### src/rtl/uart_pkg.sv
// ---------------------------------------------------------------------------
// uart_pkg
// Shared definitions for the UART transmit path: the byte width and the
// state encoding of the transmit arbiter's issue sequencer.
// No ports.
// ---------------------------------------------------------------------------
package uart_pkg;

    localparam int UART_BYTE_W = 8;

    // IDLE : arbitrate and accept one byte
    // ISSUE: one-cycle write strobe to the uart engine
    // GUARD: covers the engine's one-cycle delay before it raises busy
    // WAIT : hold off until the engine finishes the byte
    typedef enum logic [1:0] {
        IDLE  = 2'd0,
        ISSUE = 2'd1,
        GUARD = 2'd2,
        WAIT  = 2'd3
    } tx_state_t;

endpackage

### src/rtl/rr_pick.sv
// ---------------------------------------------------------------------------
// rr_pick
// Combinational round-robin picker. Among the requesters that are both
// valid and allowed by the mask, picks the first one found searching
// upward from the pointer, wrapping modulo N.
// Ports:
//   valid  in  N   request vector
//   ptr    in  PW  highest-priority index this cycle
//   mask   in  N   eligibility mask (all ones when unrestricted)
//   winner out N   one-hot winner, 0 when none
//   index  out PW  binary index of the winner (0 when none)
//   any    out 1   a winner exists
// ---------------------------------------------------------------------------
module rr_pick #(
    parameter int N  = 4,
    parameter int PW = (N > 1) ? $clog2(N) : 1
) (
    input  logic [N-1:0]  valid,
    input  logic [PW-1:0] ptr,
    input  logic [N-1:0]  mask,
    output logic [N-1:0]  winner,
    output logic [PW-1:0] index,
    output logic          any
);

    logic [N-1:0] eligible;

    assign eligible = valid & mask;

    // Walk the N positions starting at ptr; the first hit is kept because
    // later hits are ignored once any is set.
    always_comb begin
        logic [PW:0] pos;
        winner = '0;
        index  = '0;
        any    = 1'b0;
        pos    = '0;
        for (int k = 0; k < N; k++) begin
            pos = {1'b0, ptr} + (PW+1)'(k);
            if (pos >= (PW+1)'(N)) begin
                pos = pos - (PW+1)'(N);
            end
            if (!any && eligible[pos[PW-1:0]]) begin
                any   = 1'b1;
                index = pos[PW-1:0];
            end
        end
        if (any) begin
            winner[index] = 1'b1;
        end
    end

endmodule

### src/rtl/uart_tx_arb.sv
// ---------------------------------------------------------------------------
// uart_tx_arb
// Round-robin arbiter sharing one UART transmitter between N_REQ byte
// streams. A packet lock keeps a multi-byte message contiguous; a lock
// timeout releases an owner that stops presenting bytes.
// Ports:
//   clk        in   1         system clock
//   reset      in   1         synchronous, active-high reset
//   req_valid  in   N_REQ     requester i presents a byte
//   req_data   in   8*N_REQ   byte of requester i at [8i+7:8i]
//   req_last   in   N_REQ     byte ends a packet (releases the lock)
//   req_ready  out  N_REQ     one-hot acceptance pulse
//   tx_data    out  8         byte to uart engine, stable until busy falls
//   tx_wr      out  1         one-cycle write strobe
//   tx_busy    in   1         uart transmitter busy
//   grant      out  N_REQ     one-hot current/last owner, 0 after reset
//   locked     out  1         packet lock active
// ---------------------------------------------------------------------------
module uart_tx_arb
    import uart_pkg::*;
#(
    parameter int N_REQ        = 4,
    parameter int LOCK_TIMEOUT = 50000
) (
    input  logic                         clk,
    input  logic                         reset,
    input  logic [N_REQ-1:0]             req_valid,
    input  logic [UART_BYTE_W*N_REQ-1:0] req_data,
    input  logic [N_REQ-1:0]             req_last,
    output logic [N_REQ-1:0]             req_ready,
    output logic [UART_BYTE_W-1:0]       tx_data,
    output logic                         tx_wr,
    input  logic                         tx_busy,
    output logic [N_REQ-1:0]             grant,
    output logic                         locked
);

    localparam int PW = $clog2(N_REQ);
    localparam int CW = $clog2(LOCK_TIMEOUT);

    tx_state_t      state;
    tx_state_t      next_state;
    logic [PW-1:0]  rr_ptr;
    logic [PW-1:0]  owner_idx;
    logic [PW-1:0]  pick_idx;
    logic [PW-1:0]  pick_next;
    logic [PW-1:0]  owner_next;
    logic [N_REQ-1:0] pick_onehot;
    logic [N_REQ-1:0] elig_mask;
    logic           pick_any;
    logic           accept;
    logic           owner_stalled;
    logic           timeout_hit;
    logic [CW-1:0]  idle_cnt;

    // While locked only the owner may win; grant holds the owner one-hot.
    assign elig_mask = locked ? grant : '1;

    rr_pick #(.N(N_REQ), .PW(PW)) u_pick (
        .valid  (req_valid),
        .ptr    (rr_ptr),
        .mask   (elig_mask),
        .winner (pick_onehot),
        .index  (pick_idx),
        .any    (pick_any)
    );

    assign accept        = (state == IDLE) && pick_any && !tx_busy && !reset;
    assign owner_stalled = (state == IDLE) && locked && !req_valid[owner_idx];
    // A stalled owner cannot also be accepted, so acceptance always wins
    // over an expiring timeout.
    assign timeout_hit   = owner_stalled && (idle_cnt == CW'(LOCK_TIMEOUT - 1));

    assign pick_next  = (pick_idx  == PW'(N_REQ - 1)) ? '0 : pick_idx  + 1'b1;
    assign owner_next = (owner_idx == PW'(N_REQ - 1)) ? '0 : owner_idx + 1'b1;

    always_ff @(posedge clk) begin
        if (reset) begin
            state <= IDLE;
        end else begin
            state <= next_state;
        end
    end

    always_comb begin
        next_state = state;
        tx_wr      = 1'b0;
        req_ready  = '0;
        case (state)
            IDLE: begin
                if (accept) begin
                    req_ready  = pick_onehot;
                    next_state = ISSUE;
                end
            end
            ISSUE: begin
                tx_wr      = 1'b1;
                next_state = GUARD;
            end
            GUARD: begin
                next_state = WAIT;
            end
            WAIT: begin
                if (!tx_busy) begin
                    next_state = IDLE;
                end
            end
            default: begin
                next_state = IDLE;
            end
        endcase
    end

    // Byte latch, ownership, lock and the round-robin pointer. The pointer
    // only moves when ownership is given up, either by a last byte or by
    // the idle timeout.
    always_ff @(posedge clk) begin
        if (reset) begin
            tx_data   <= '0;
            grant     <= '0;
            locked    <= 1'b0;
            rr_ptr    <= '0;
            owner_idx <= '0;
            idle_cnt  <= '0;
        end else if (accept) begin
            tx_data   <= req_data[pick_idx*UART_BYTE_W +: UART_BYTE_W];
            grant     <= pick_onehot;
            owner_idx <= pick_idx;
            locked    <= ~req_last[pick_idx];
            idle_cnt  <= '0;
            if (req_last[pick_idx]) begin
                rr_ptr <= pick_next;
            end
        end else if (timeout_hit) begin
            locked   <= 1'b0;
            rr_ptr   <= owner_next;
            idle_cnt <= '0;
        end else if (owner_stalled) begin
            idle_cnt <= idle_cnt + 1'b1;
        end
    end

endmodule

### config.mk
export PLATFORM = ihp-sg13g2
export DESIGN_NAME = uart_tx_arb
export DESIGN_NICKNAME = d
export VERILOG_FILES = /design/src/rtl/uart_pkg.sv /design/src/rtl/rr_pick.sv /design/src/rtl/uart_tx_arb.sv
export SDC_FILE = /design/constraint.sdc
export NUM_CORES = 1
export LEC_CHECK = 0
export BUFFER_PORTS_ARGS = -buffer_cell sg13g2_buf_2
export CORE_ASPECT_RATIO = 0.9
export CORE_MARGIN = 20
export CORE_UTILIZATION = 30
export DETAILED_ROUTE_END_ITERATION = 8
export PLACE_DENSITY = 0.6
export RECOVER_POWER = 100
export SYNTH_ARGS = -nofsm -noshare
export SYNTH_HDL_FRONTEND = slang
export SYNTH_SLANG_ARGS = --single-unit
### constraint.sdc
create_clock -name clk -period 3.3 [get_ports clk]
set_clock_uncertainty 0.15 [all_clocks]
set_input_delay 0.165 -clock clk [delete_from_list [all_inputs] [get_ports clk]]
set_output_delay 0.165 -clock clk [all_outputs]
set_load 0.05 [all_outputs]
Word-level counts from Yosys, hierarchy flattened

Cells that the tools add are included.

Bitwise logic cells: 2
Magnitude comparators: 11
Equal/unequal tests: 9
Multiplexer cells: 41
Add/subtract/negate cells: 10
Shift operators: 1
Reduce and logical (&&, ||, !) cells: 21

Operators with widths:

| cell                  | count |
|---|---|
| $shiftx 32x6->8       | 1 |
| $mux 2                | 15 |
| $lt 2x3->1 const B    | 6 |
| $add 16x1->16 const B | 1 |
| $eq 16x16->1 const B  | 1 |
| $mux 4                | 4 |
| $mux 1                | 14 |
| $bmux 1 s2            | 6 |
| $logic_and 1x1->1     | 10 |
| $ge 3x3->1 const B    | 3 |
| $eq 2x2->1 const B    | 4 |
| $pmux 2 s4            | 1 |
| $sub 2x1->2 const B   | 4 |
| $add 2x2->3 const B   | 2 |
| $logic_not 1->1       | 6 |
| $add 2x1->2 const B   | 2 |
| $and 4x4->4           | 1 |
| $ne 2x2->1 const B    | 2 |
| $reduce_and 2->1      | 2 |
| $add 2x1->3 const B   | 1 |
| $ge 2x3->1 const B    | 1 |
| $reduce_or 3->1       | 1 |
| $demux 1 s2           | 1 |
| $eq 2x1->1 const B    | 1 |
| other kinds (5)       | 5 |

Bits in registers: 35
Input bits: 43
Logic and storage cells: 102
Output and inout port bits: 18

Longest topological paths before layout

Gate-level depths: netlist of the first run.

Depth in word-level cells: 21
Depth in mapped cells: 9
Gate-level depth less buffers: 7

Hierarchy

From an unflattened synthesis of the first run, not the netlist that was laid out.

Cell total of the unflattened synthesis: 238
Area total of the unflattened synthesis: 3889.8 sq um

By module, submodules not included:

| module      | area an instance (sq um) | cells each | instances | seq. area each (sq um) |
|---|---|---|---|---|
| uart_tx_arb | 3552.6                   | 201        | 1         | 1714.6 |
| rr_pick     | 337.3                    | 37         | 1         | 0.0 |

Worst setup path before layout of the first run

No wires, ideal clock.

Kind: reg2reg
From: register locked
To: register grant[1]
Stages on the path, launching flop included: 10
Required time: 3.024 ns
Buffers on the path: 2
Path slack: 1.190 ns
Period minus slack after synthesis: 2.110 ns
Arrival time: 1.834 ns
Library setup time: 0.126 ns
Path through: dfrbpq_1 > nor2b_1 > nand3b_1 > a21o_1 > nand3_1 > buf_2 > buf_1 > nor3_1 > a21oi_1 > nor2_1

Word-level cells in the longest chain between the ends: 19
Elaborated cells on any way between the ends: 33
Classes of those cells: 2 x order compare; 20 x mux; 1 x bitwise; 10 x reduce/logical

RTL lines:

| what                                                                  | RTL line           | RTL |
|---|---|---|
| from (decl)                                                           | uart_tx_arb.sv:35  | `output logic locked` |
| from (signal assigned)                                                | uart_tx_arb.sv:129 | `locked <= ~req_last[pick_idx];` |
| $mux 4 *                                                              | uart_tx_arb.sv:57  | `assign elig_mask = locked ? grant : '1;` |
| $and 4x4->4 *                                                         | rr_pick.sv:28      | `assign eligible = valid & mask;` |
| $bmux 1 s2                                                            | rr_pick.sv:43      | `if (!any && eligible[pos[PW-1:0]]) begin` |
| $mux 1 (implied by the code)                                          | rr_pick.sv:43      |  |
| $mux 1                                                                | rr_pick.sv:43      |  |
| $logic_not 1->1                                                       | rr_pick.sv:43      |  |
| $logic_and 1x1->1                                                     | rr_pick.sv:43      |  |
| $mux 1                                                                | rr_pick.sv:43      |  |
| [... 3 more ...]                                                      | --                 |  |
| $logic_not 1->1                                                       | rr_pick.sv:43      |  |
| $logic_and 1x1->1                                                     | rr_pick.sv:43      |  |
| $mux 2                                                                | rr_pick.sv:43      |  |
| $lt 2x3->1 (implied by the code) / $ge 2x1->1 (equally long branches) | rr_pick.sv:49      | `winner[index] = 1'b1;` |
| $logic_and 1x1->1 (implied by the code)                               | rr_pick.sv:49      |  |
| $mux 1 (implied by the code)                                          | rr_pick.sv:49      |  |
| $demux 1 s2                                                           | rr_pick.sv:49      |  |
| $mux 4                                                                | rr_pick.sv:48      | `if (any) begin` |
| to (signal assigned)                                                  | uart_tx_arb.sv:127 | `grant <= pick_onehot;` |
| to (decl)                                                             | uart_tx_arb.sv:34  | `output logic [N_REQ-1:0] grant,` |

Every way passes the cells marked *; elsewhere a longest branch is shown, timed or not. The select of a mux whose other input is x is not followed.
A chain may end at the register's enable or synchronous reset.

Worst setup path after layout of the first run

From: register locked
To: register rr_ptr[1]

Word-level cells in the longest chain between the ends: 19
Elaborated cells on any way between the ends: 40
Classes of those cells: 1 x add/sub; 2 x eq/ne; 22 x mux; 1 x bitwise; 14 x reduce/logical

RTL lines:

| what                                            | RTL line           | RTL |
|---|---|---|
| branches (longest 19 deep; another with $mux 4) | --                 |  |
| to (signal assigned)                            | uart_tx_arb.sv:132 | `rr_ptr <= pick_next;` |
| to (signal assigned)                            | uart_tx_arb.sv:136 | `rr_ptr <= owner_next;` |
| to (decl)                                       | uart_tx_arb.sv:43  | `logic [PW-1:0] rr_ptr;` |

Several ways; the timed one is not identified. The select of a mux whose other input is x is not followed.

==> results of run 1 <==
[cell usage after synthesis]
cell type | n | share of area (%)
or2_1 | 2 | 0.49
nor2b_1 | 8 | 2.0
a22oi_1 | 4 | 1.2
nor4_1 | 3 | 0.88
dfrbpq_1 | 35 | 46
mux2_1 | 3 | 1.5
a21oi_1 | 12 | 2.9
nor2_2 | 1 | 0.29
nand2_1 | 27 | 5.3
tiehi | 1 | 0.20
xnor2_1 | 8 | 3.1
nand3_1 | 7 | 1.7
nand4_1 | 5 | 1.5
buf_2 | 2 | 0.49
buf_1 | 8 | 1.6
mux4_1 | 9 | 9.3
nor2_1 | 29 | 5.7
nand2b_1 | 5 | 1.2
nand3b_1 | 4 | 1.4
o21ai_1 | 8 | 2.0
and2_1 | 4 | 0.98
nor4_2 | 2 | 1.2
and4_1 | 2 | 0.78
a21o_1 | 5 | 1.7
inv_1 | 8 | 1.2
nor3_1 | 6 | 1.5
xor2_1 | 10 | 3.9
[per-layer routing]
layer	vias to the layer above	routed length [um]
Metal4	0	55
Metal3	12	3230
Metal5	-	0
Metal2	785	4470
Metal1	971	-
[state kept, by name, indices dropped and copies added, names as in the netlist]
register / count
idle_cnt: 16
tx_data: 8
grant: 4
owner_idx: 2
rr_ptr: 2
state: 2
locked: 1
[timing repair]
action / in CTS / in global routing
hold buffers: 1 / 0
hold endpoints to repair: 5 / 0
setup endpoints to repair: 0 / 0
[area by class of cell]
cell class              count  area, um^2
fillers                   778        7270
multi-input cells         164        1850
clock buffers               9         131
tie cells                  35         254
inverters                   8        43.5
clock inverters             5        27.2
repair buffers             72         606
flip-flops and latches     35        1710
[critical path, cell delays in order, from the launching register on]
cell and delay, ns:
dfrbpq_1 0.20, buf_1 0.15, o21ai_1 0.19, o21ai_1 0.41
buf_1 0.25, buf_1 0.19, nor4_1 0.08, nor4_1 0.35
mux2_1 0.23
[cell families after synthesis]
group	Yosys count	synth area share, %
compound gates	29	7.78
xor+xnor	18	7.05
buf+inv	18	3.23
flops	35	46.3
mux	12	10.7
other cells	1	0.196
simple gates	105	24.8
[report_power, final]
part	switching, mW	total (mW)	internal, mW
registers	0.00905	0.605	0.596
clock network	0.101	0.206	0.104
logic	0.0926	0.170	0.0773
total	0.203	0.981	0.778
[worst max path at each step]
stage                   startpoint  slack [ns]  cells past startpoint                     end
6_report       locked$_SDFFE_PP0P_        0.98                      8  rr_ptr[1]$_SDFFE_PP0P_
5_1_grt        locked$_SDFFE_PP0P_        0.81                      8  rr_ptr[1]$_SDFFE_PP0P_
4_1_cts                      reset        1.10                      8            req_ready[0]
3_5_place_dp   locked$_SDFFE_PP0P_        1.14                      8  rr_ptr[0]$_SDFFE_PP0P_
3_3_place_gp   locked$_SDFFE_PP0P_        1.26                      8  rr_ptr[0]$_SDFFE_PP0P_
2_1_floorplan  locked$_SDFFE_PP0P_        1.19                      9   grant[1]$_SDFFE_PP0P_
[metrics by stage]
| step | hold slack (ns) | util, % | cell area [um^2] |
|---|---|---|---|
| floorplan | 0.155 | - | 3950 |
| global placement | 0.136 | 37.8 | 4500 |
| detailed placement | 0.148 | 37.8 | 4500 |
| CTS | 0.0248 | 39.3 | 4680 |
| global route | 0.0185 | 38.9 | 4630 |
| finish | 0.0317 | 38.9 | 4630 |
==> results.sh, run 1 <==
export IMPL_outcome="completed"
export IMPL_final_cell_mix="41 x buf_2, 35 x dfrbpq_1, 35 x tiehi"
export IMPL_p_leak_nw=468
export IMPL_rrSetupSlack_ns=0.98
export IMPL_grtUsagemetal4_pct=0
export IMPL_dp_cells=313
export IMPL_hold_class="in2reg"
export IMPL_synth_area_um2=3710
export IMPL_cp_end_kind="flop"
export IMPL_powerDensity_nw_per_um2=212
export IMPL_worst_ep_arrival_time_ns=2.28
export IMPL_cts_buffers=9
export IMPL_diodes=0
export IMPL_wl_per_cell_um=23.6
export IMPL_ioPinCount=61
export IMPL_first_pass_iters=4
export IMPL_use_metal3_pct=7.43
export IMPL_post_route_min_period_ns=2.32
export IMPL_tapCellCount=0
export IMPL_drive_gt1_share_pct=15.9
export IMPL_routed_wl_mm=7.76
export IMPL_core_um2=11900
export IMPL_clkLatencyLatePin_ns=0.22
export IMPL_cts_setup_buffers=0
export IMPL_finalSetupTns_ns=0
export IMPL_cts_buffer_depth=2
export IMPL_cts_root_buffer="buf_4"
export IMPL_drt_iter0_drc=77
export IMPL_dpl_worst_slack_ns=1.14
export IMPL_yosysSeqAreaShare_pct=46.3
export IMPL_htreeDepth=3
export IMPL_crit_required_ns=3.26
export IMPL_worst_pin_slew_ns=0.445
export IMPL_dieArea_um2=22900
export IMPL_nets=368
export IMPL_synth_warning_count=1
export IMPL_maxSlewHeadroom_pct=82.2
export IMPL_stdcell_count=328
export IMPL_finalHoldViolCount=0
export IMPL_synth_seq_cells=35
export IMPL_clk_pin_slew_ns=0.04
export IMPL_metal2_usage_pct=12.2
export IMPL_max_vdd_ir_drop_mv=1.47
export IMPL_num_rows=27
export IMPL_grt_setup_unrepaired="no"
export IMPL_ys_types=27
export IMPL_setup_viol=0
export IMPL_fin_crit_sh_pct=70.4
export IMPL_portBuffers=60
export IMPL_grt_pass1_vias=1890
export IMPL_gp_congestion=0.509
export IMPL_drv_fanout=0
export IMPL_final_antenna_net_count=0
export IMPL_final_common_cell="buf_2"
export IMPL_r2r_start="locked$_SDFFE_PP0P_"
export IMPL_place_hpwl_mm=6.34
export IMPL_initial_core_util_pct=31.1
export IMPL_grt_pass1_wl_mm=12.3
export IMPL_synthCells=218
export IMPL_crit_fanout=8
export IMPL_cts_tree="done"
export IMPL_worstRegToRegCells=8
export IMPL_maxCapViolCount=0
export IMPL_worstHoldPathCells=3
export IMPL_cts_resized_gates=0
export IMPL_busiest_layer="Metal2"
export IMPL_area_growth_pct=24.9
export IMPL_layout_setup_ws_ns=0.976
export IMPL_antenna_found_initial=0
export IMPL_vias=1768
export IMPL_postSynthAreaPerCell_um2=17.0
export IMPL_grt_ovfl_total=0
export IMPL_hp_start="tx_busy"
export IMPL_hold_path_end="state[0]$_SDFFE_PP0P_"
export IMPL_r2r_end="rr_ptr[1]$_SDFFE_PP0P_"
export IMPL_fmax_ghz=0.430
export IMPL_grt_usage_pct=4.79
export IMPL_finalPower_mw=0.981
export IMPL_numClockSinks=35
export IMPL_fp_dieH_um=145
export IMPL_via_per_inst=5.39
export IMPL_path_class="reg2reg"
export IMPL_maxSlewViolCount=0
export IMPL_grt_max_degree=9
export IMPL_startpoint_type="flop"
export IMPL_route_detailed_drc=0
export IMPL_die_w_um=157
No activity file was read; power rests on OpenSTA's default activity.
==> inputs of run 2 (changes only) <==
Clock period 3.3 ns to 2.3 ns, I/O delays scaled along.
==> run 2 against run 1 <==
Sequential cell count unchanged. Sequential share of layout area down 0.13 points. Core utilization up 0.14 points. Non-clock buffer count up 3. Total power up 44%. Sequential power up 43%. Routed wire length down 3.6%. Via count down 0.74%. Final cell count up 0.91%. Combinational power up 44%. Count of clock-buffer cells in the layout unchanged. Critical path type is now in2out.
==> results.sh, run 2 (synthesis gave the netlist of run 1 again) <==
export IMPL_slowest_stage="dlygate4sd3_1"
export IMPL_post_route_min_period_ns=2.01
export IMPL_grt_usage_pct=4.59
export IMPL_vias=1755
export IMPL_drive_gt1_share_pct=16.3
export IMPL_comb_power_share_pct=17.3
export IMPL_numClockSinks=35
export IMPL_worst_pin_slew_ns=0.327
export IMPL_nets=371
export IMPL_tapCellCount=0
export IMPL_clkLatencyLatePin_ns=0.23
export IMPL_p_int_mw=1.12
export IMPL_grt_ovfl_total=0
export IMPL_p_switching_mw=0.293
export IMPL_crit_required_ns=2.04
export IMPL_grt_max_degree=9
export IMPL_first_pass_iters=4
export IMPL_cts_tree="done"
export IMPL_cts_buffer_depth=2
export IMPL_routed_wl_mm=7.48
export IMPL_power_clock_fraction_pct=21.2
export IMPL_die_w_um=157
export IMPL_maxSlewViolCount=0
export IMPL_maxSlewHeadroom_pct=86.9
export IMPL_multi_input_area_um2=1840
export IMPL_clk_pin_slew_ns=0.04
export IMPL_switching_share_pct=20.8
export IMPL_cp_common_cell="buf_1"
export IMPL_initial_core_util_pct=31.1
export IMPL_fin_crit_sh_pct=87.5
export IMPL_finalHoldViolCount=0
export IMPL_final_antenna_net_count=0
export IMPL_finalInstanceArea_um2=4650
export IMPL_core_um2=11900
export IMPL_startpoint_type="input pin"
export IMPL_fillCellCount=778
export IMPL_area_growth_pct=25.4
export IMPL_dpl_instance_area_um2=4530
export IMPL_via_per_inst=5.30
export IMPL_crit_fanout=8
export IMPL_fp_dieH_um=145
export IMPL_cts_resized_gates=0
export IMPL_hold_class="in2reg"
export IMPL_path_class="in2out"
export IMPL_num_rows=27
export IMPL_top_register="idle_cnt"
export IMPL_cts_root_buffer="buf_4"
export IMPL_htreeDepth=3
export IMPL_grt_pass1_wl_mm=11.6
export IMPL_wl_per_cell_um=22.6
export IMPL_grt_setup_unrepaired="no"
export IMPL_p_leak_nw=466
export IMPL_antenna_found_initial=0
export IMPL_ioPinCount=61
export IMPL_largest_register_ffs=16
export IMPL_slowest_delay_ns=0.36
export IMPL_path_cells="dlygate4sd3_1 > buf_1 > nor4_1 > o21ai_1 > buf_1 > buf_1 > nor3_1 > buf_2"
export IMPL_maxCapViolCount=0
export IMPL_drt_iter0_drc=68
export IMPL_place_hpwl_mm=6.17
export IMPL_final_cell_mix="44 x buf_2, 35 x dfrbpq_1, 35 x tiehi"
export IMPL_diodes=0
export IMPL_outcome="completed"
export IMPL_reg_top3="idle_cnt: 16 flops, tx_data: 8 flops, grant: 4 flops"
export IMPL_path_delay_family="buffers and inverters"
export IMPL_grt_pass1_vias=1847
export IMPL_max_vdd_ir_drop_mv=2.97
export IMPL_share_seq_of_total_power_pct=61.5
export IMPL_powerDensity_nw_per_um2=304
export IMPL_final_common_cell="buf_2"
export IMPL_seqCellArea_um2=1710
export IMPL_dieArea_um2=22900
export IMPL_gp_congestion=0.502
export IMPL_finalSetupTns_ns=0
export IMPL_drv_fanout=0
export IMPL_portBuffers=60
export IMPL_cts_buffers=9
export IMPL_route_detailed_drc=0
export IMPL_cp_end_kind="primary output"
export IMPL_fmax_ghz=0.497
export IMPL_setup_viol=0
export IMPL_worst_ep_arrival_time_ns=1.75
export IMPL_path_buf_inv=5
[run 2: changes by cell type in the layout (fill, tap and decap cells not counted), sizes merged]
cell,before,now
buf,80,83
[run 2: worst paths after layout]
path         slack, ns                       to  cells past startpoint               startpoint
min              0.009   rr_ptr[0]$_SDFFE_PP0P_                      3                    reset
max reg2reg       0.36   rr_ptr[1]$_SDFFE_PP0P_                      9      locked$_SDFFE_PP0P_
max               0.29             req_ready[1]                      8                  tx_busy
min reg2reg       0.15  tx_data[1]$_SDFFE_PP0P_                      2  tx_data[1]$_SDFFE_PP0P_
[run 2: tightest hold or removal path: cells and delay by family]
kind                   cells  cell delay [ns]
and+or+nand+nor            1             0.04
muxes                      1             0.11
buffers and inverters      1             0.09
[run 2: repair_timing]
item | in CTS | in global routing
hold buffers | 1 | 0
setup buffers | 0 | 0
endpoints found under the hold margin | 1 | 0
[run 2: final cells by class]
class / count / area share [%]
sequential: 35 / 36.9
clock buffer: 9 / 2.81
clock inverter: 5 / 0.586
timing repair buffer: 75 / 13.6
multi-input combinational: 164 / 39.7
inverter: 8 / 0.937
tie: 35 / 5.47
[run 2: stage by stage]
stage | power [mW] | util (%) | setup slack [ns] | cells | hold slack, ns
floorplan | 1.05 | - | 0.190 | 252 | 0.125
global placement | 1.13 | 38.0 | 0.518 | 316 | 0.140
detailed placement | 1.13 | 38.0 | 0.458 | 316 | 0.141
CTS | 1.43 | 39.5 | 0.313 | 331 | 0.00564
global route | 1.47 | 39.0 | 0.123 | 331 | 0.0140
finish | 1.41 | 39.0 | 0.287 | 331 | 0.00910
[run 2: power groups by stage]
stage / Sequential, mW / Clock, mW / Combinational [mW]
4_1_cts: 0.868 / 0.313 / 0.251
6_report: 0.868 / 0.299 / 0.244
3_5_place_dp: 0.878 / 0 / 0.249
2_1_floorplan: 0.900 / 0 / 0.154
3_3_place_gp: 0.878 / 0 / 0.248
5_1_grt: 0.869 / 0.337 / 0.265
[run 2: per-layer routing]
| layer | routed length, um | track usage, % | part of all wire (%) |
|---|---|---|---|
| Metal5 | 0 | 0 | 0 |
| Metal4 | 89 | 0 | 1.2 |
| Metal3 | 3230 | 7.59 | 43 |
| Metal2 | 4160 | 11.1 | 56 |
==> inputs of run 3 (changes only) <==
Settings changed: PLACE_DENSITY 0.6 to default.
==> run 3 against run 2 <==
Clock power hardly changed. Via count shrank 1.3%. Count of clock-buffer cells in the layout unchanged. Sequential cell count is the same. Critical path depth is 1 lower. Hold slack improved by 0.095 ns. Routed wire length is 1.1% lower. Critical path type unchanged. Highest routed layer unchanged.
==> results.sh, run 3 (synthesis gave the netlist of run 1 again) <==
export IMPL_routed_wl_mm=7.40
export IMPL_path_delay_family="buffers and inverters"
export IMPL_hold_class="in2reg"
export IMPL_tapCellCount=0
export IMPL_largest_register_ffs=16
export IMPL_outcome="completed"
export IMPL_grt_pass1_vias=1863
export IMPL_final_common_cell="buf_2"
export IMPL_cts_root_buffer="buf_4"
export IMPL_p_leak_nw=463
export IMPL_htreeDepth=3
export IMPL_grt_setup_unrepaired="no"
export IMPL_vias=1733
export IMPL_setup_viol=0
export IMPL_route_detailed_drc=0
export IMPL_grt_max_degree=9
export IMPL_finalPower_mw=1.41
export IMPL_critical_path_depth=7
export IMPL_path_cells="dlygate4sd3_1 > buf_1 > nor4_1 > o21ai_1 > buf_1 > nor3_1 > buf_1"
export IMPL_core_um2=11900
export IMPL_routed_wl_metal3_mm=3.08
export IMPL_slowest_stage="dlygate4sd3_1"
export IMPL_fillCellCount=786
export IMPL_clk_pin_slew_ns=0.04
export IMPL_wl_metal4_um=57
export IMPL_path_class="in2out"
export IMPL_num_rows=27
export IMPL_cts_buffers=9
export IMPL_die_w_um=157
export IMPL_wl_per_cell_um=22.3
export IMPL_dieArea_um2=22900
export IMPL_cts_tree="done"
export IMPL_grt_ovfl_total=0
export IMPL_finalHoldViolCount=0
export IMPL_crit_required_ns=2.04
export IMPL_powerDensity_nw_per_um2=302
export IMPL_clkLatencyLatePin_ns=0.23
export IMPL_fin_crit_sh_pct=88.5
export IMPL_nets=371
export IMPL_initial_core_util_pct=31.1
export IMPL_worst_pin_slew_ns=0.420
export IMPL_drive_gt1_share_pct=15.7
export IMPL_portBuffers=60
export IMPL_worst_ep_arrival_time_ns=1.77
export IMPL_drt_metal2_wl_mm=4.25
export IMPL_cts_buffer_depth=2
export IMPL_grt_pass1_wl_mm=11.6
export IMPL_drv_fanout=0
export IMPL_first_pass_iters=4
export IMPL_path_buf_inv=4
export IMPL_numClockSinks=35
export IMPL_cp_end_kind="primary output"
export IMPL_fp_dieH_um=145
export IMPL_max_vdd_ir_drop_mv=3.08
export IMPL_antenna_found_initial=0
export IMPL_via_per_inst=5.24
export IMPL_grt_usage_pct=4.54
export IMPL_slowest_delay_ns=0.36
export IMPL_maxCapViolCount=0
export IMPL_cp_common_cell="buf_1"
export IMPL_gp_congestion=0.509
export IMPL_place_hpwl_mm=6.08
export IMPL_drt_iter0_drc=79
export IMPL_final_antenna_net_count=0
export IMPL_top_register="idle_cnt"
export IMPL_worstHoldPathCells=4
export IMPL_crit_fanout=8
export IMPL_area_growth_pct=25.7
export IMPL_post_route_min_period_ns=2.04
export IMPL_fmax_ghz=0.491
export IMPL_worstRegToRegCells=8
export IMPL_final_cell_mix="42 x buf_2, 35 x dfrbpq_1, 35 x tiehi"
export IMPL_finalSetupTns_ns=0
export IMPL_startpoint_type="input pin"
export IMPL_diodes=0
export IMPL_maxSlewHeadroom_pct=83.3
export IMPL_ioPinCount=61
export IMPL_reg_top3="idle_cnt: 16 flops, tx_data: 8 flops, grant: 4 flops"
export IMPL_maxSlewViolCount=0
## run 3: cell types whose count changed in the layout (fill, tap and decap cells not counted)
cell,change
nor2_1,+1
nor4_1,-1
buf_2,-2
nor4_2,+1
buf_1,+1
dlygate4sd3_1,+1
nor2_2,-1
## run 3: where the power goes
| part | total, mW | internal [mW] | switching [mW] |
|---|---|---|---|
| Combinational | 0.243 | 0.112 | 0.130 |
| Sequential | 0.868 | 0.855 | 0.0124 |
| Clock | 0.298 | 0.150 | 0.148 |
| Total | 1.41 | 1.12 | 0.290 |
## run 3: area by class of cell
cell class / instances / area, um^2 / area share, %
multi-input combinational: 164 / 1850 / 39.7
sequential: 35 / 1710 / 36.8
timing repair buffer: 75 / 639 / 13.7
tie: 35 / 254 / 5.45
clock buffer: 9 / 131 / 2.80
inverter: 8 / 43.5 / 0.935
clock inverter: 5 / 27.2 / 0.584
## run 3: path summary, 6_finish.rpt
kind	start	endpoint	slack (ns)
setup / recovery	reset	req_ready[1]	0.26
hold / removal	req_data[14]	tx_data[6]$_SDFFE_PP0P_	0.10
setup reg to reg	locked$_SDFFE_PP0P_	rr_ptr[1]$_SDFFE_PP0P_	0.36
hold reg to reg	tx_data[2]$_SDFFE_PP0P_	tx_data[2]$_SDFFE_PP0P_	0.15
## run 3: stage by stage
step / util, % / hold slack (ns) / area (um^2) / instances / setup slack (ns)
after detailed placement: 38.0 / 0.144 / 4520 / 315 / 0.444
after floorplan: - / 0.125 / 3950 / 252 / 0.190
after global placement: 38.0 / 0.138 / 4520 / 315 / 0.492
after global routing: 39.1 / 0.0871 / 4660 / 331 / 0.102
final: 39.1 / 0.104 / 4660 / 331 / 0.265
after CTS: 39.6 / 0.0936 / 4710 / 331 / 0.290
## run 3: per-layer routing
layer	global-route usage (%)	vias up	share of wire, %
Metal2	11.4	739	58
Metal1	-	975	-
Metal5	0	-	0
Metal3	7.22	19	42
Metal4	0	0	0.77
## run 3: worst reg2reg max path: stages (launching register included)
cell and delay (ns):
dfrbpq_1 0.21, buf_1 0.15, inv_1 0.05, o21ai_1 0.12
a22oi_1 0.15, nor2b_1 0.37, nor4_1 0.12, nor4_1 0.29
mux2_1 0.22
## run 3: repair_timing
action,CTS,global route
endpoints found under the hold margin,2,0
gates resized for setup,0,0
hold buffers,2,0
setup buffers,0,0
setup endpoints to repair,0,0
